==> src/rtl/uart_rx_fifo.sv <==
`default_nettype none
// ---------------------------------------------------------------------------
// Module   : uart_rx_fifo
// Purpose  : Receive-side byte buffer behind the UART receiver. Captures each
//            completed byte on the rising edge of rx_ready, acknowledges it
//            with a one-cycle clear pulse, and stores it in a first-word-
//            fall-through FIFO with a valid/ready output stream. Bytes that
//            arrive while the FIFO is full are dropped, flagged and counted.
// Revision : 1.0 - initial release
// ---------------------------------------------------------------------------
module uart_rx_fifo #(
  parameter int DEPTH = 16
) (
  input  logic                     clk,
  input  logic                     reset_n,
  input  logic [7:0]               rx_data_i,
  input  logic                     rx_ready_i,
  output logic                     rx_ready_clr_o,
  input  logic                     flush_i,
  output logic [7:0]               out_data_o,
  output logic                     out_valid_o,
  input  logic                     out_ready_i,
  output logic [$clog2(DEPTH):0]   count_o,
  output logic                     full_o,
  output logic                     empty_o,
  output logic                     overrun_o,
  input  logic                     overrun_clr_i,
  output logic [7:0]               drop_cnt_o
);

  localparam int                ADDR_W   = $clog2(DEPTH);
  localparam logic [ADDR_W:0]   FULL_CNT = (ADDR_W + 1)'(DEPTH);

  logic [7:0]        mem [DEPTH];
  logic [ADDR_W-1:0] wr_ptr_q, wr_ptr_d;
  logic [ADDR_W-1:0] rd_ptr_q, rd_ptr_d;
  logic [ADDR_W:0]   count_q, count_d;
  logic              rx_ready_q;
  logic              rx_ready_clr_q;
  logic              overrun_q, overrun_d;
  logic [7:0]        drop_cnt_q, drop_cnt_d;

  logic              push_req;
  logic              pop;
  logic              push;
  logic              drop;
  logic              full;
  logic              empty;

  // Status decodes come from the count register only, so out_valid never
  // depends combinationally on out_ready.
  assign full     = (count_q == FULL_CNT);
  assign empty    = (count_q == '0);
  assign push_req = rx_ready_i & ~rx_ready_q;
  assign pop      = ~empty & out_ready_i;
  // A pop in the same cycle frees the slot, so a full FIFO still accepts.
  assign push     = push_req & (~full | pop);
  // A byte arriving during a flush is discarded silently, not as a drop.
  assign drop     = push_req & full & ~pop & ~flush_i;

  // Next-state for pointers, occupancy and overflow bookkeeping.
  always_comb begin
    wr_ptr_d   = wr_ptr_q;
    rd_ptr_d   = rd_ptr_q;
    count_d    = count_q;
    overrun_d  = overrun_q;
    drop_cnt_d = drop_cnt_q;

    if (flush_i) begin
      wr_ptr_d = '0;
      rd_ptr_d = '0;
      count_d  = '0;
    end else begin
      if (push) wr_ptr_d = wr_ptr_q + 1'b1;
      if (pop)  rd_ptr_d = rd_ptr_q + 1'b1;
      if (push && !pop)      count_d = count_q + 1'b1;
      else if (pop && !push) count_d = count_q - 1'b1;
    end

    // Setting wins over clearing: a drop coincident with overrun_clr
    // leaves the flag set and restarts the counter at one.
    if (drop) begin
      overrun_d = 1'b1;
      if (overrun_clr_i)            drop_cnt_d = 8'd1;
      else if (drop_cnt_q != 8'hFF) drop_cnt_d = drop_cnt_q + 8'd1;
    end else if (overrun_clr_i) begin
      overrun_d  = 1'b0;
      drop_cnt_d = 8'd0;
    end
  end

  // Control state registers with synchronous active-low reset.
  always_ff @(posedge clk) begin
    if (!reset_n) begin
      wr_ptr_q       <= '0;
      rd_ptr_q       <= '0;
      count_q        <= '0;
      rx_ready_q     <= 1'b0;
      rx_ready_clr_q <= 1'b0;
      overrun_q      <= 1'b0;
      drop_cnt_q     <= 8'd0;
    end else begin
      wr_ptr_q       <= wr_ptr_d;
      rd_ptr_q       <= rd_ptr_d;
      count_q        <= count_d;
      rx_ready_q     <= rx_ready_i;
      rx_ready_clr_q <= push_req;
      overrun_q      <= overrun_d;
      drop_cnt_q     <= drop_cnt_d;
    end
  end

  // Storage array; contents are intentionally not reset.
  always_ff @(posedge clk) begin
    if (push && !flush_i) mem[wr_ptr_q] <= rx_data_i;
  end

  assign rx_ready_clr_o = rx_ready_clr_q;
  assign out_data_o     = mem[rd_ptr_q];
  assign out_valid_o    = ~empty;
  assign count_o        = count_q;
  assign full_o         = full;
  assign empty_o        = empty;
  assign overrun_o      = overrun_q;
  assign drop_cnt_o     = drop_cnt_q;

endmodule
`default_nettype wire

==> config.mk <==
export PLATFORM = ihp-sg13g2
export DESIGN_NAME = uart_rx_fifo
export DESIGN_NICKNAME = d
export VERILOG_FILES = /design/src/rtl/uart_rx_fifo.sv
export SDC_FILE = /design/constraint.sdc
export NUM_CORES = 1
export LEC_CHECK = 0
export BUFFER_PORTS_ARGS = -buffer_cell sg13g2_buf_2
export CAP_MARGIN = 25
export CORE_MARGIN = 18
export CORE_UTILIZATION = 50
export CTS_BUF_LIST = sg13g2_buf_2
export DETAILED_ROUTE_END_ITERATION = 8
export PLACE_DENSITY = 0.74
export REMOVE_ABC_BUFFERS = 1
export SYNTH_ARGS = -nofsm -noshare
export SYNTH_HDL_FRONTEND = slang
export SYNTH_SLANG_ARGS = --single-unit
==> constraint.sdc <==
create_clock -name clk -period 1.6 [get_ports clk]
set_input_delay 0 -clock clk [delete_from_list [all_inputs] [get_ports clk]]
set_output_delay 0 -clock clk [all_outputs]
set_load 0.05 [all_outputs]
==> ihp-sg13g2_excerpts/config.mk <==
# From ihp-sg13g2/config.mk (excerpt)
# The design's config.mk overrides what is set with ?=.
export DONT_USE_CELLS += \
sg13g2_lgcp_1 \
sg13g2_sighold \
sg13g2_slgcp_1 \
sg13g2_dfrbp_2
export CORE_MARGIN ?= 17.5
export PLACE_DENSITY ?= 0.65
export MIN_ROUTING_LAYER    ?= Metal2
export MAX_ROUTING_LAYER    ?= Metal5
==> ihp-sg13g2_excerpts/tech.lef <==
# From ihp-sg13g2/lef/sg13g2_tech.lef (excerpt)
LAYER Metal1
  TYPE ROUTING ;
  DIRECTION HORIZONTAL ;
  PITCH 0.42 ;
  WIDTH 0.16 ;
END Metal1
LAYER Metal2
  TYPE ROUTING ;
  DIRECTION VERTICAL ;
  PITCH 0.48 ;
  WIDTH 0.20 ;
END Metal2
LAYER Metal3
  TYPE ROUTING ;
  DIRECTION HORIZONTAL ;
  PITCH 0.42 ;
  WIDTH 0.20 ;
END Metal3
LAYER Metal4
  TYPE ROUTING ;
  DIRECTION VERTICAL ;
  PITCH 0.48 ;
  WIDTH 0.20 ;
END Metal4
LAYER Metal5
  TYPE ROUTING ;
  DIRECTION HORIZONTAL ;
  PITCH 0.42 ;
  WIDTH 0.20 ;
END Metal5
# From ihp-sg13g2/lef/sg13g2_stdcell.lef (excerpt)
SITE CoreSite
  CLASS CORE ;
  SIZE 0.48 BY 3.78 ;
END CoreSite
==> ihp-sg13g2_excerpts/setRC.tcl <==
# From ihp-sg13g2/setRC.tcl (excerpt)
# Resistance in kohm and capacitance in pF, per um of wire. Final timing uses extracted values instead.
set_layer_rc -layer Metal2 -resistance 2.53519E-03 -capacitance 1.69121E-04
set_layer_rc -layer Metal3 -resistance 1.54329E-03 -capacitance 1.82832E-04
set_layer_rc -layer Metal4 -resistance 6.31424E-04 -capacitance 1.66454E-04
set_layer_rc -layer Metal5 -resistance 6.84051E-04 -capacitance 8.57431E-05
set_wire_rc -signal -resistance 2.07259E-03 -capacitance 1.73072E-04
set_wire_rc -clock -resistance 2.48603E-03 -capacitance 1.44812E-04
==> ihp-sg13g2_excerpts/cells.lib <==
/* An excerpt, not the whole library; the values are those that the flow read. It holds, for a
   selection of cell families, the type with the most instances after synthesis of run 1. Some cells
   of the worst setup path after layout of run 1 are included. Delay tables are given for some arcs
   of that path, cut to the rows and columns near its slews and loads. Where several tables fit an
   arc's edges, the slowest sets its delay; tables that set no delay on this path are left out. The
   other tables are samples, cut to their first index points. Everything else is left out. */
/* ihp-sg13g2/lib/sg13g2_stdcell_typ_1p20V_25C.lib */
library (sg13g2_stdcell_typ_1p20V_25C) {
  delay_model : table_lookup;
  capacitive_load_unit (1,pf);
  leakage_power_unit : "1pW";
  time_unit : "1ns";
  voltage_unit : "1V";
  nom_temperature : 25;
  nom_voltage : 1.2;
  operating_conditions (sg13g2_stdcell_typ_1p20V_25C) {
    process : 1;
    temperature : 25;
    voltage : 1.2;
  }
  power_lut_template (POWER_7x7ds1) {
    variable_1 : input_transition_time;
    variable_2 : total_output_net_capacitance;
  }
  lu_table_template (TIMING_DELAY_7x7ds1) {
    variable_1 : input_net_transition;
    variable_2 : total_output_net_capacitance;
  }
  power_lut_template (passive_POWER_7x1ds1) {
    variable_1 : input_transition_time;
  }
  cell (sg13g2_a22oi_1) {
    area : 10.8486;
    cell_leakage_power : 138.865;
    pin (Y) {
      direction : "output";
      function : "!((A1*A2)+(B1*B2))";
    }
    pin (A1) {
      direction : "input";
      capacitance : 0.00310361;
    }
    pin (A2) {
      direction : "input";
      capacitance : 0.00309569;
    }
    pin (B1) {
      direction : "input";
      capacitance : 0.00303787;
    }
    pin (B2) {
      direction : "input";
      capacitance : 0.00301539;
    }
  }
  cell (sg13g2_buf_1) {
    area : 7.2576;
    cell_leakage_power : 110.317;
    pin (X) {
      direction : "output";
      function : "A";
      timing () {
        related_pin : "A";
        timing_sense : positive_unate;
        timing_type : combinational;
        cell_rise (TIMING_DELAY_7x7ds1) {
          index_1 ("0.0966, 0.174");
          index_2 ("0.001, 0.0234");
          values ( \
            "0.0829743, 0.149228", \
            "0.103788, 0.170779" \
          );
        }
      }
    }
    pin (A) {
      direction : "input";
      capacitance : 0.00226339;
    }
  }
  cell (sg13g2_dfrbpq_1) {
    area : 48.9888;
    cell_leakage_power : 510.516;
    pin (Q) {
      direction : "output";
      function : "IQ";
      timing () {
        related_pin : "CLK";
        timing_sense : non_unate;
        timing_type : rising_edge;
        cell_rise (TIMING_DELAY_7x7ds1) {
          index_1 ("0.0186, 0.0966");
          index_2 ("0.0234, 0.039");
          values ( \
            "0.221556, 0.264872", \
            "0.259702, 0.303134" \
          );
        }
      }
    }
    pin (CLK) {
      direction : "input";
      capacitance : 0.00276968;
      internal_power () {
        rise_power (passive_POWER_7x1ds1) {
          index_1 ("0.0186, 0.0966");
          values ( \
            "0.0110468, 0.0106605" \
          );
        }
      }
    }
    pin (D) {
      direction : "input";
      capacitance : 0.00141962;
    }
    pin (RESET_B) {
      direction : "input";
      capacitance : 0.00508666;
    }
    ff (IQ,IQN) {
      clear : "RESET_B'";
      clocked_on : "CLK";
      next_state : "D";
    }
  }
  cell (sg13g2_inv_1) {
    area : 5.4432;
    pin (Y) {
      direction : "output";
      function : "!(A)";
      timing () {
        related_pin : "A";
        timing_sense : negative_unate;
        timing_type : combinational;
        cell_fall (TIMING_DELAY_7x7ds1) {
          index_1 ("0.0966, 0.174, 0.3294");
          index_2 ("0.001, 0.0234");
          values ( \
            "0.0396842, 0.11785", \
            "0.0504068, 0.151895", \
            "0.0639681, 0.20284" \
          );
        }
      }
    }
    pin (A) {
      direction : "input";
      capacitance : 0.00286745;
    }
  }
  cell (sg13g2_mux2_1) {
    area : 18.144;
    cell_leakage_power : 246.339;
    pin (X) {
      direction : "output";
      function : "(!S*A0)+(S*A1)";
      timing () {
        related_pin : "S";
        timing_sense : negative_unate;
        timing_type : combinational;
        when : "(A0 * !A1)";
        cell_rise (TIMING_DELAY_7x7ds1) {
          index_1 ("0.174, 0.3294, 0.6408");
          index_2 ("0.001, 0.0234");
          values ( \
            "0.169573, 0.238893", \
            "0.198968, 0.268352", \
            "0.239616, 0.309238" \
          );
        }
      }
      internal_power () {
        related_pin : "S";
        rise_power (POWER_7x7ds1) {
          index_1 ("0.0186, 0.0966");
          index_2 ("0.001, 0.0234");
          values ( \
            "0.00907677, 0.00945737", \
            "0.00898543, 0.00934673" \
          );
        }
      }
    }
    pin (A0) {
      direction : "input";
      capacitance : 0.00278055;
    }
    pin (A1) {
      direction : "input";
      capacitance : 0.00288461;
    }
    pin (S) {
      direction : "input";
      capacitance : 0.00505031;
    }
  }
  cell (sg13g2_nand2_1) {
    area : 7.2576;
    cell_leakage_power : 81.2456;
    pin (Y) {
      direction : "output";
      function : "!(A*B)";
    }
    pin (A) {
      direction : "input";
      capacitance : 0.00288593;
    }
    pin (B) {
      direction : "input";
      capacitance : 0.00297812;
    }
  }
  cell (sg13g2_nand3_1) {
    area : 9.072;
    pin (Y) {
      direction : "output";
      function : "!(A*B*C)";
      timing () {
        related_pin : "C";
        timing_sense : negative_unate;
        timing_type : combinational;
        cell_fall (TIMING_DELAY_7x7ds1) {
          index_1 ("0.0966, 0.174");
          index_2 ("0.039, 0.0648");
          values ( \
            "0.317191, 0.471129", \
            "0.344842, 0.499122" \
          );
        }
      }
    }
    pin (A) {
      direction : "input";
      capacitance : 0.00287977;
    }
    pin (B) {
      direction : "input";
      capacitance : 0.00300949;
    }
    pin (C) {
      direction : "input";
      capacitance : 0.00297917;
    }
  }
  cell (sg13g2_nor3_1) {
    area : 9.072;
    pin (Y) {
      direction : "output";
      function : "!(A+B+C)";
      timing () {
        related_pin : "A";
        timing_sense : negative_unate;
        timing_type : combinational;
        cell_rise (TIMING_DELAY_7x7ds1) {
          index_1 ("0.0186, 0.0966");
          index_2 ("0.001, 0.0234");
          values ( \
            "0.0767666, 0.275602", \
            "0.10234, 0.302984" \
          );
        }
      }
    }
    pin (A) {
      direction : "input";
      capacitance : 0.00301098;
    }
    pin (B) {
      direction : "input";
      capacitance : 0.00302226;
    }
    pin (C) {
      direction : "input";
      capacitance : 0.00289876;
    }
  }
}
## Word level (Yosys, flattened, before mapping)

Memory sizes are Yosys's and may differ from the RTL's. A register that Yosys moved wholly into a read port is not among the register bits.
Cells that the tools add are included.

- Register bits after elaboration: 24
- RAM bits: 128
- Bits of input ports: 14
- Output and inout bits: 26
- Memories kept: 1

Memory list:

| memory | words | width | read ports | clocked after memory_dff | write ports | line | text |
|---|---|---|---|---|---|---|---|
| mem | 16 | 8 | 1 | 1 | 1 | 34 | `logic [7:0] mem [DEPTH];` |

- Add/subtract/negate cells: 5
- Equality and inequality tests: 2
- Mux-type cells: 12
- Bitwise gates (word level): 13
- Reductions and logical operators: 12

Operators with widths:

| operator | number |
|---|---|
| 8-bit two-way mux | 4 |
| 5-bit two-way mux | 2 |
| 4-bit by 1-bit adder with 4-bit output, second input constant | 2 |
| 8-bit by 1-bit adder with 8-bit output, second input constant | 1 |
| 4-bit two-way mux | 2 |
| 8-bit inequality test, second input constant | 1 |
| 1-bit AND | 6 |
| 1-bit NOT | 6 |
| 2-bit nonzero test | 3 |
| 5-bit by 1-bit adder with 5-bit output, second input constant | 1 |
| 5-bit == test, second input constant | 1 |
| 5-bit zero test | 1 |
| 5-bit by 1-bit subtractor with 5-bit output, second input constant | 1 |
| 1-bit two-way mux | 4 |
| 1-bit logical AND | 3 |
| 1-bit zero test | 3 |
| 2-bit AND reduction | 1 |
| 2-bit OR reduction | 1 |
| 1-bit OR | 1 |

## Depth between registers and ports, before layout

Gate-level depths: netlist of run 1.

- Depth in word-level cells: 9
- Gate-level depth with buffers: 7
- Depth with buffers taken out: 5

## Worst setup path after synthesis of run 1

No wires, ideal clock.

- Kind: reg-to-reg
- Start point: reg count_q[0] (netlist: count_o[0])
- End point: reg count_q[0] (netlist: count_o[0])
- Data arrival time: 1.822 ns
- Required time: 1.478 ns
- Slack: -0.344 ns
- Cell stages (with the launch flop): 8
- Path buffers: 2
- Cell sequence: dfrbpq_1 buf_16 or4_1 buf_4 nor2_1 inv_1 a221oi_1 mux2_1

- Longest elaborated chain between the ends: 8
- Elaborated cells between the ends (all ways): 16
- Classes of those cells: add/sub (2); eq/ne (1); mux (2); bitwise (5); reduce/logical (6)

RTL lines:

| item | line | text |
|---|---|---|
| start: declaration | 37 | `logic [ADDR_W:0] count_q, count_d;` |
| start signal: assignment | 105 | `count_q <= count_d;` |
| 5-bit zero test * | 53 | `assign empty = (count_q == '0);` |
| via empty_o | 25 | `output logic empty_o,` |
| 1-bit NOT * | -- |  |
| via out_valid_o | 21 | `output logic out_valid_o,` |
| 1-bit AND * | 55 | `assign pop = ~empty & out_ready_i;` |
| 1-bit OR | 57 | `assign push = push_req & (~full \| pop);` |
| 1-bit AND | 57 |  |
| 1-bit zero test | 77 | `else if (pop && !push) count_d = count_q - 1'b1;` |
| 1-bit logical AND | 77 |  |
| 2-bit nonzero test (no source line) | -- |  |

Mark *: on every way through the listed nets, which the timed path passes. The rest lies on a longest branch. The select of a mux whose other input is x is not followed.
A chain may end at the register's enable or synchronous reset.

## Worst setup path after layout of run 1

- Start point: reg wr_ptr_q[0]
- End point: mem mem[13][3]

RTL lines:

| item | line | text |
|---|---|---|
| start: declaration | 35 | `logic [ADDR_W-1:0] wr_ptr_q, wr_ptr_d;` |
| start signal: assignment | 103 | `wr_ptr_q <= wr_ptr_d;` |
| end: declaration | 34 |  |

Straight into the memory's write port.

## Use of the excerpt's cells after synthesis of run 1

Instances and area:

| cell type | number | area (um^2) |
|---|---|---|
| dfrbpq_1 | 156 | 7642.3 |
| mux2_1 | 132 | 2395.0 |
| buf_1 | 32 | 232.2 |
| nand2_1 | 18 | 130.6 |
| nand3_1 | 17 | 154.2 |
| a22oi_1 | 16 | 173.6 |
| inv_1 | 12 | 65.3 |
| nor3_1 | 7 | 63.5 |
| other types (24) | 168 | 2692.6 |
| total | 558 | 13549.3 |

## Worst setup path after layout of run 1, arc by arc

With extracted wires. A load is pins plus wire; the timer also models wire resistance, so a delay can differ from the table's value at that load.

- Kind: reg-to-reg
- Launch clock arrival: 0.4369 ns

Arcs:

| cell type | arc | edge in and out | input wire delay (ns) | input slew (ns) | load capacitance (pF) | cell delay (ns) | arrival at the output (ns) |
|---|---|---|---|---|---|---|---|
| dfrbpq_1 | CLK to Q | rise to rise | 0.0000 | 0.0579 | 0.0334 | 0.2681 | 0.7050 |
| inv_1 | A to Y | rise to fall | 0.0005 | 0.1406 | 0.0073 | 0.0715 | 0.7771 |
| nor3_1 | A to Y | fall to rise | 0.0000 | 0.0492 | 0.0110 | 0.1760 | 0.9531 |
| buf_1 | A to X | rise to rise | 0.0002 | 0.1729 | 0.0226 | 0.1677 | 1.1210 |
| nand3_1 | C to Y | rise to fall | 0.0006 | 0.1002 | 0.0612 | 0.4504 | 1.5720 |
| mux2_1 | S to X | fall to rise | 0.0007 | 0.5120 | 0.0021 | 0.2263 | 1.7990 |

- Data arrival time: 1.7990 ns
- Required time: 1.9133 ns
- Slack: 0.1143 ns

==> flow_summary.ini, run 1 <==
[global_route]
grt-ovfl-total = 0
grt_pass1_vias = 5251
grt_max_degree = 17
grt_use_total_pct = 7.91
grt_pass1_wl_um = 36400
antenna_found_initial = 0

[synth]
synth-seq-cells = 156
avgSynthCellArea_sq_um = 24.3
synth_top_cell_area_share_pct = 56.4
synth_flop_cell = dfrbpq_1
yosysSeqAreaShare_pct = 56.4
synth-xor-area-share_pct = 0.321
syn-cell-area_sq_mm = 0.0135
yosys.area_share.simple_pct = 8.54
synth_top_area_cell = dfrbpq_1
netlist_instances = 558
synth_comb_area_leader = multiplexers
yosysWarnings = 1
synth.area.mux_share_pct = 26.7
synth_compound_area_share_pct = 3.40
ys_top_cells_by_area = dfrbpq_1 56%, mux2_1 18%, mux4_1 9.0%
synth_cell_type_count = 32

[power]
p_seq_share_pct = 72.7
p_leak_nw = 769
comb_power_share_pct = 6.9
swShare_pct = 16.7
pwr-share-clk_pct = 20.4
power_density_mw_per_mm2 = 475
ir_worst_vdd_mv = 7.38
power_switching_mw = 1.25
p_int_mw = 6.26

[placed_design]
placed_cells = 738
dp_hpwl_um = 16800
gp_congestion = 0.508
place_ws_ns = 0.0959
port_buffers = 39

[timing]
setup_slack_ns = 0.114
setup_viol = 0
period_needed_ns = 1.49
post-route-period-util_pct = 92.9
finClkSkew_ns = 0.0217
hold_viol_final = 0
drv_fanout = 1
slew_viol_final = 0
worst_slew_pin_slew_ns = 0.529
relSlewSlack_pct = 78.9
max_freq_mhz = 673

[setup_path]
slowest_delay_ns = 0.45
cp_num_buf_inv = 2
required_ns = 1.91
crit_type = reg2reg
cp-start-kind = flop
crit_arrival_ns = 1.80
endpoint_kind = flop
critPathMaxFanout = 8
crit_family = simple AND/OR/NAND/NOR gates
critical_path.slowest_cell = nand3_1
crit_chain = inv_1, nor3_1, buf_1, nand3_1, mux2_1

[clock_network]
path_clk_slew_ns = 0.07
root_buffer = buf_2
cts.sinks = 156
tritoncts = built
htreeDepth = 5
clockBufferDepth = 3
clk_latency_ns = 0.44
cts_buffers = 49

[drt]
wl_um = 23400
drc = 0
drtAntennaViolNets = 0
first_pass_iters = 4
vias = 4836
drt_iter0_drc = 214
avgRoutedWirePerCell_um = 28.5
viasPerCell = 5.90

[job]
max_cap_viol_count = 0

[die]
die_area_sq_mm = 0.0402
tap_cells = 0
die_w_um = 201
num_rows = 43
die_h_um = 201
ioPinCount = 40
initial_core_util_pct = 50.8
coreArea_sq_mm = 0.0267

[layout]
syn_to_final_growth_pct = 16.7
final_cells = 820
antennaDiodeCount = 0
final_nets = 832
drive_above_1_share_pct = 14.1

[run_status]
status = finished with violations
violations = max-fanout violations

[min_path]
hp-class = in2reg
-- cells in the mapped netlist, types with 3 or more instances --
cell,count
dfrbpq_1,156
buf_2,22
xnor2_1,3
and3_1,5
nor2b_1,11
mux2_1,132
a221oi_1,3
nor4_2,5
nand3_1,17
or3_1,3
nor2_1,15
buf_4,4
a22oi_1,16
and2_1,13
inv_1,12
nand3b_1,6
nand2_1,18
mux4_1,32
and4_1,4
o21ai_1,11
buf_1,32
nor3_1,7
nand2b_1,4
a21oi_1,13
nand4_1,6
-- final timing paths --
path | depth (start not counted) | end | slack, ns | start
worst min-delay path | 3 | rx_ready_clr_o | 0.13 | reset_n
worst max-delay path | 5 | mem[13][3] | 0.11 | wr_ptr_q[0]
worst max register to register | 5 | mem[13][3] | 0.11 | wr_ptr_q[0]
worst min register to register | 1 | mem[12][1] | 0.32 | mem[12][1]
-- placed cells by master, fill, tap and decap left out, types with 6 or more instances in the layout --
master and n:
inv_1 16, nor3_1 7, dlygate4sd3_1 15, buf_1 42
and2_1 13, a22oi_1 16, o21ai_1 11, buf_2 89
nand3b_1 6, mux4_1 32, tiehi 156, nor2_1 14
mux2_1 132, nand2_1 18, dfrbpq_1 154, a21oi_1 13
buf_8 6, buf_4 10, nand4_1 6, nor2b_1 9
nand3_1 17
-- power by group through the flow --
stage | clock network (mW) | registers [mW] | logic [mW]
2_1_floorplan | 0 | 5.54 | 0.322
3_3_place_gp | 0 | 5.55 | 0.461
3_5_place_dp | 0 | 5.55 | 0.471
4_1_cts | 1.55 | 5.46 | 0.494
5_1_grt | 1.74 | 5.46 | 0.561
6_report | 1.53 | 5.46 | 0.516
-- routing by layer --
metal	vias to the layer above	routed length (um)	GRT usage, %	share of wire [%]
Metal1	2538	-	-	-
Metal2	2224	12800	19.7	55
Metal3	74	10200	12.6	44
Metal4	0	355	0	1.5
Metal5	-	0	0	0
-- metrics by stage --
| stage | hold slack [ns] | setup TNS [ns] | total power [mW] | instance area (sq um) | util (%) |
|---|---|---|---|---|---|
| after floorplan | 0.0865 | -0.781 | 5.86 | 14100 | - |
| after global placement | 0.173 | 0 | 6.01 | 14900 | 55.9 |
| after detailed placement | 0.172 | 0 | 6.03 | 14900 | 55.9 |
| after CTS | 0.110 | 0 | 7.51 | 15700 | 58.7 |
| after global routing | 0.0854 | -0.174 | 7.76 | 15800 | 59.3 |
| final | 0.131 | 0 | 7.51 | 15800 | 59.3 |
-- cells by family after synthesis --
kind of cell	count (synthesis)
compound gates	45
buf+inv	72
mux	164
other cells	1
xor+xnor	3
flops	156
simple gates	117
-- area by class of cell --
class | count | area, sq um
flip-flops and latches | 156 | 7650
multi-input cells | 329 | 5290
fillers | 1319 | 10900
repair buffers | 114 | 1210
inverters | 12 | 65.3
tie cells | 156 | 1130
clock inverters | 4 | 21.8
clock buffers | 49 | 445
-- worst reg2reg max path, delay by kind of cell (launching register included) --
family        cells  stage delay [ns]
buf+inv           2             0.24
flops             1             0.27
mux               1             0.23
simple gates      2             0.63
-- timing repair --
action | in CTS | in global routing
hold buffers | 16 | 0
resized for setup | 3 | 12
setup buffers | 1 | 12
setup endpoints to repair | 8 | 26
pin swaps | 0 | 3
hold endpoints to repair | 121 | 0
-- sequential cells by signal, summed over array words and instances, names as in the netlist, named ones only --
| register | count |
|---|---|
| wr_ptr_q | 4 |
| count_o | 5 |
| drop_cnt_o | 8 |
| rx_ready_clr_o | 1 |
| rd_ptr_q | 4 |
| mem | 128 |
| overrun_o | 1 |
| rx_ready_q | 1 |
No activity file was read; power rests on OpenSTA's default activity.
==> run 2, diff against run 1 <==
==> constraint.sdc (replaced) <==
create_clock -name clk -period 1.6 [get_ports clk]
set_input_delay 0 -clock clk [delete_from_list [all_inputs] [get_ports clk]]
set_output_delay 0 -clock clk [all_outputs]
set_load 0.005 [all_outputs]
==> flow_summary.ini, run 2 (synthesized netlist as in run 1, its figures left out) <==
[die]
die_area_sq_mm = 0.0402
die_h_um = 201
die_w_um = 201
coreArea_sq_mm = 0.0267
initial_core_util_pct = 50.8
num_rows = 43
ioPinCount = 40
tap_cells = 0

[drt]
viasPerCell = 5.91
wl_metal2_um = 12900
drtAntennaViolNets = 0
avgRoutedWirePerCell_um = 28.6
drc = 0
dr_wl_metal3_um = 10200
wl_um = 23500
first_pass_iters = 4
drt_iter0_drc = 254
dr_wl_metal4_um = 411
vias = 4858

[run_status]
violations = max-fanout violations
status = finished with violations

[setup_path]
cp-start-kind = flop
endpoint_kind = flop
crit_chain = or4_1, buf_1, nor4_2, nand4_1, a221oi_1
crit_type = reg2reg
critPathMaxFanout = 8
crit_arrival_ns = 1.79
critical_path.slowest_cell = nor4_2
slowest_delay_ns = 0.32
required_ns = 1.90

[global_route]
grt_pass1_vias = 5281
grt_use_total_pct = 8.04
grt_max_degree = 17
grt-ovfl-total = 0
antenna_found_initial = 0
grt_pass1_wl_um = 36600

[clock_network]
clk_latency_ns = 0.45
path_clk_slew_ns = 0.06
cts.sinks = 156
tritoncts = built
cts_buffers = 49
root_buffer = buf_2
clockBufferDepth = 3
htreeDepth = 5

[power]
p_leak_nw = 763
power_density_mw_per_mm2 = 470
ir_worst_vdd_mv = 3.78
power.total_mw = 7.43

[timing]
hold_viol_final = 0
finClkSkew_ns = 0.0207
rsz0062_at_grt = true
period_needed_ns = 1.49
setup_viol = 0
post-route-period-util_pct = 93.1
relSlewSlack_pct = 79.6
worst_slew_pin_slew_ns = 0.512
max_freq_mhz = 671
drv_fanout = 1
hold_slack_ns = 0.125
slew_viol_final = 0

[layout]
layout_commonest_cell = tiehi
largest_register = mem
drive_above_1_share_pct = 14.6
final_cell_mix = 156 x tiehi, 154 x dfrbpq_1, 132 x mux2_1
syn_to_final_growth_pct = 16.8
n_fill_cell = 1340
largest_reg_flops = 128
antennaDiodeCount = 0
final_nets = 834

[placed_design]
gp_congestion = 0.510
dp_hpwl_um = 16800
port_buffers = 39

[min_path]
hp-class = in2reg

[job]
max_cap_viol_count = 0
run 2: metrics by stage:
stage / instance area, sq um / worst slack (ns) / util, % / std cells / setup TNS [ns]
6_report: 15800 / 0.110 / 59.3 / 822 / 0
5_1_grt: 15800 / -0.0191 / 59.3 / 822 / -0.0318
4_1_cts: 15600 / 0.0254 / 58.5 / 807 / 0
3_5_place_dp: 14900 / 0.0717 / 55.7 / 738 / 0
3_3_place_gp: 14900 / 0.102 / 55.7 / 738 / 0
2_1_floorplan: 14100 / 0.135 / - / 653 / 0
run 2: path summary, 6_finish.rpt:
| path | start | end | slack (ns) | cells past startpoint |
|---|---|---|---|---|
| setup / recovery | count_o[1] | drop_cnt_o[6] | 0.11 | 5 |
| setup reg to reg | count_o[1] | drop_cnt_o[6] | 0.11 | 5 |
| hold reg to reg | mem[3][1] | mem[3][1] | 0.32 | 1 |
| hold / removal | rx_data_i[0] | mem[15][0] | 0.12 | 3 |
run 2: what timing repair did:
action | 4_1_cts | 5_1_grt
hold endpoints to repair | 131 | 0
hold buffers | 16 | 0
setup buffers | 0 | 15
setup endpoints to repair | 7 | 40
resized for setup | 3 | 14
pin swaps | 0 | 4
run 2: layer usage:
metal   up-vias  global-route usage (%)  share of wire (%)
Metal2     2237                    20.4                 55
Metal3       86                    12.6                 43
Metal1     2535                       -                  -
Metal4        0                  0.0110                1.7
Metal5        -                       0                  0
run 2: critical path: cells and delay by family (launching register included):
family | cells | cell delay [ns]
AND/OR/NAND/NOR | 3 | 0.79
flip-flops | 1 | 0.25
AO/OA/AOI/OAI | 1 | 0.17
buffers and inverters | 1 | 0.14
run 2: area by class of cell:
cell class	count	area [sq um]	share of cell area [%]
tie cells	156	1130	7.15
clock inverters	4	21.8	0.138
inverters	12	65.3	0.413
multi-input cells	329	5290	33.4
clock buffers	49	445	2.81
flip-flops and latches	156	7650	48.3
repair buffers	116	1230	7.76
run 2: report_power, final:
| group | switching (mW) | internal, mW |
|---|---|---|
| Combinational | 0.195 | 0.218 |
| Sequential | 0.0577 | 5.41 |
| Clock | 0.937 | 0.611 |
| Total | 1.19 | 6.24 |
==> run 3, diff against run 2 <==
--- a/config.mk
+++ b/config.mk
@@ -8,11 +8,10 @@
 export BUFFER_PORTS_ARGS = -buffer_cell sg13g2_buf_2
 export CAP_MARGIN = 25
 export CORE_MARGIN = 18
-export CORE_UTILIZATION = 50
+export CORE_UTILIZATION = 40
 export CTS_BUF_LIST = sg13g2_buf_2
 export DETAILED_ROUTE_END_ITERATION = 8
-export PLACE_DENSITY = 0.74
-export REMOVE_ABC_BUFFERS = 1
+export PLACE_DENSITY = 0.62
 export SYNTH_ARGS = -nofsm -noshare
 export SYNTH_HDL_FRONTEND = slang
 export SYNTH_SLANG_ARGS = --single-unit
==> flow_summary.ini, run 3 (synthesized netlist as in run 1, its figures left out) <==
[drt]
drt_iter0_drc = 201
drtAntennaViolNets = 0
first_pass_iters = 4
viasPerCell = 5.82
drc = 0
avgRoutedWirePerCell_um = 28.3
vias = 4823
wl_um = 23400

[timing]
relSlewSlack_pct = 75.2
drv_fanout = 1
setup_viol = 0
worst_slew_pin_slew_ns = 0.623
hold_viol_final = 0
slew_viol_final = 0
period_needed_ns = 1.49
rsz0062_at_grt = true
post-route-period-util_pct = 92.9
max_freq_mhz = 673
finClkSkew_ns = 0.0183
setup-tns-final_ns = 0

[power]
p_leak_nw = 1160
power_switching_mw = 1.16
p_int_mw = 6.24
swShare_pct = 15.6
power_density_mw_per_mm2 = 468
p_seq_share_pct = 73.8
ir_worst_vdd_mv = 3.26
pwr-share-clk_pct = 20.6
comb_power_share_pct = 5.6

[layout]
drive_above_1_share_pct = 14.1
antennaDiodeCount = 0
largest_register = mem
final_nets = 840
n_fill_cell = 1896
largest_reg_flops = 128
stdcell_area_sq_mm = 0.0158
final_cell_mix = 156 x tiehi, 154 x dfrbpq_1, 132 x mux2_1
syn_to_final_growth_pct = 16.7
layout_commonest_cell = tiehi

[setup_path]
critPathMaxFanout = 8
cp-start-kind = flop
crit_type = reg2reg
required_ns = 1.91
endpoint_kind = flop
crit_arrival_ns = 1.80

[clock_network]
root_buffer = buf_2
path_clk_slew_ns = 0.06
cts_buffers = 49
htreeDepth = 5
clk_latency_ns = 0.44
clockBufferDepth = 3
tritoncts = built
cts.sinks = 156

[global_route]
grt_max_degree = 17
antenna_found_initial = 0
grt-ovfl-total = 0
grt_pass1_vias = 5239
grt_use_total_pct = 6.58
grt_pass1_wl_um = 36100

[placed_design]
gp_congestion = 0.497
port_buffers = 39
postPlaceCellArea_sq_mm = 0.0149
dp_hpwl_um = 17000

[die]
coreArea_sq_mm = 0.0333
num_rows = 48
ioPinCount = 40
die_h_um = 220
die_area_sq_mm = 0.0484
die_w_um = 220
initial_core_util_pct = 40.7
tap_cells = 0

[run_status]
status = finished with violations
violations = max-fanout violations

[min_path]
hp-class = in2reg

[job]
max_cap_viol_count = 0
==> run 3: cell types whose count changed in the layout (fill, tap and decap cells not counted), sizes merged <==
cell | before | now
buf | 149 | 155
==> run 3: through the flow <==
stage,worst slack [ns],total power [mW],utilization [%],std cells,hold WS (ns)
floorplan,0.357,5.82,-,713,0.0865
finish,0.113,7.40,47.5,828,0.141
global placement,0.0650,5.94,44.8,745,0.179
CTS,0.00449,7.43,47.0,814,0.108
detailed placement,0.0213,5.94,44.8,745,0.175
global route,-0.0355,7.65,47.5,828,0.0672
==> run 3: layer usage <==
layer | vias up | global-route usage [%] | wire (um)
Metal4 | 0 | 0.0728 | 473
Metal3 | 70 | 11.2 | 10900
Metal5 | - | 0 | 0
Metal1 | 2547 | - | -
Metal2 | 2206 | 15.5 | 12000
==> run 3: worst paths after layout <==
check,start,end,slack [ns],cells past startpoint
worst max-delay path,count_o[1],drop_cnt_o[0],0.11,5
worst min register to register,mem[6][2],mem[6][2],0.32,1
worst min-delay path,rx_data_i[7],mem[2][7],0.14,3
worst max register to register,count_o[1],drop_cnt_o[0],0.11,5
==> run 3: critical path: stages, from the launching register on <==
cell and delay, ns:
dfrbpq_1 0.26, or4_2 0.37, nor4_2 0.21, o21ai_1 0.10
dlygate4sd3_1 0.39, nor2b_1 0.05
==> run 3: area by class of cell <==
class	count	area (sq um)	area share (%)
clock buffers	49	445	2.81
clock inverters	4	21.8	0.138
inverters	12	65.3	0.413
multi-input cells	329	5290	33.4
flip-flops and latches	156	7650	48.3
tie cells	156	1130	7.16
repair buffers	122	1220	7.72
==> run 3: timing repair <==
action	CTS	global route
endpoints found under the hold margin	113	0
setup buffers	0	14
pin swaps	0	5
setup endpoints to repair	8	42
gates resized for setup	5	6
hold buffers	16	0
==> run 3: power groups by stage <==
stage               logic [mW]  registers, mW  clock network [mW]
global route             0.464           5.46                1.73
detailed placement       0.393           5.55                   0
global placement         0.388           5.55                   0
floorplan                0.289           5.53                   0
CTS                      0.418           5.46                1.56
finish                   0.417           5.46                1.52
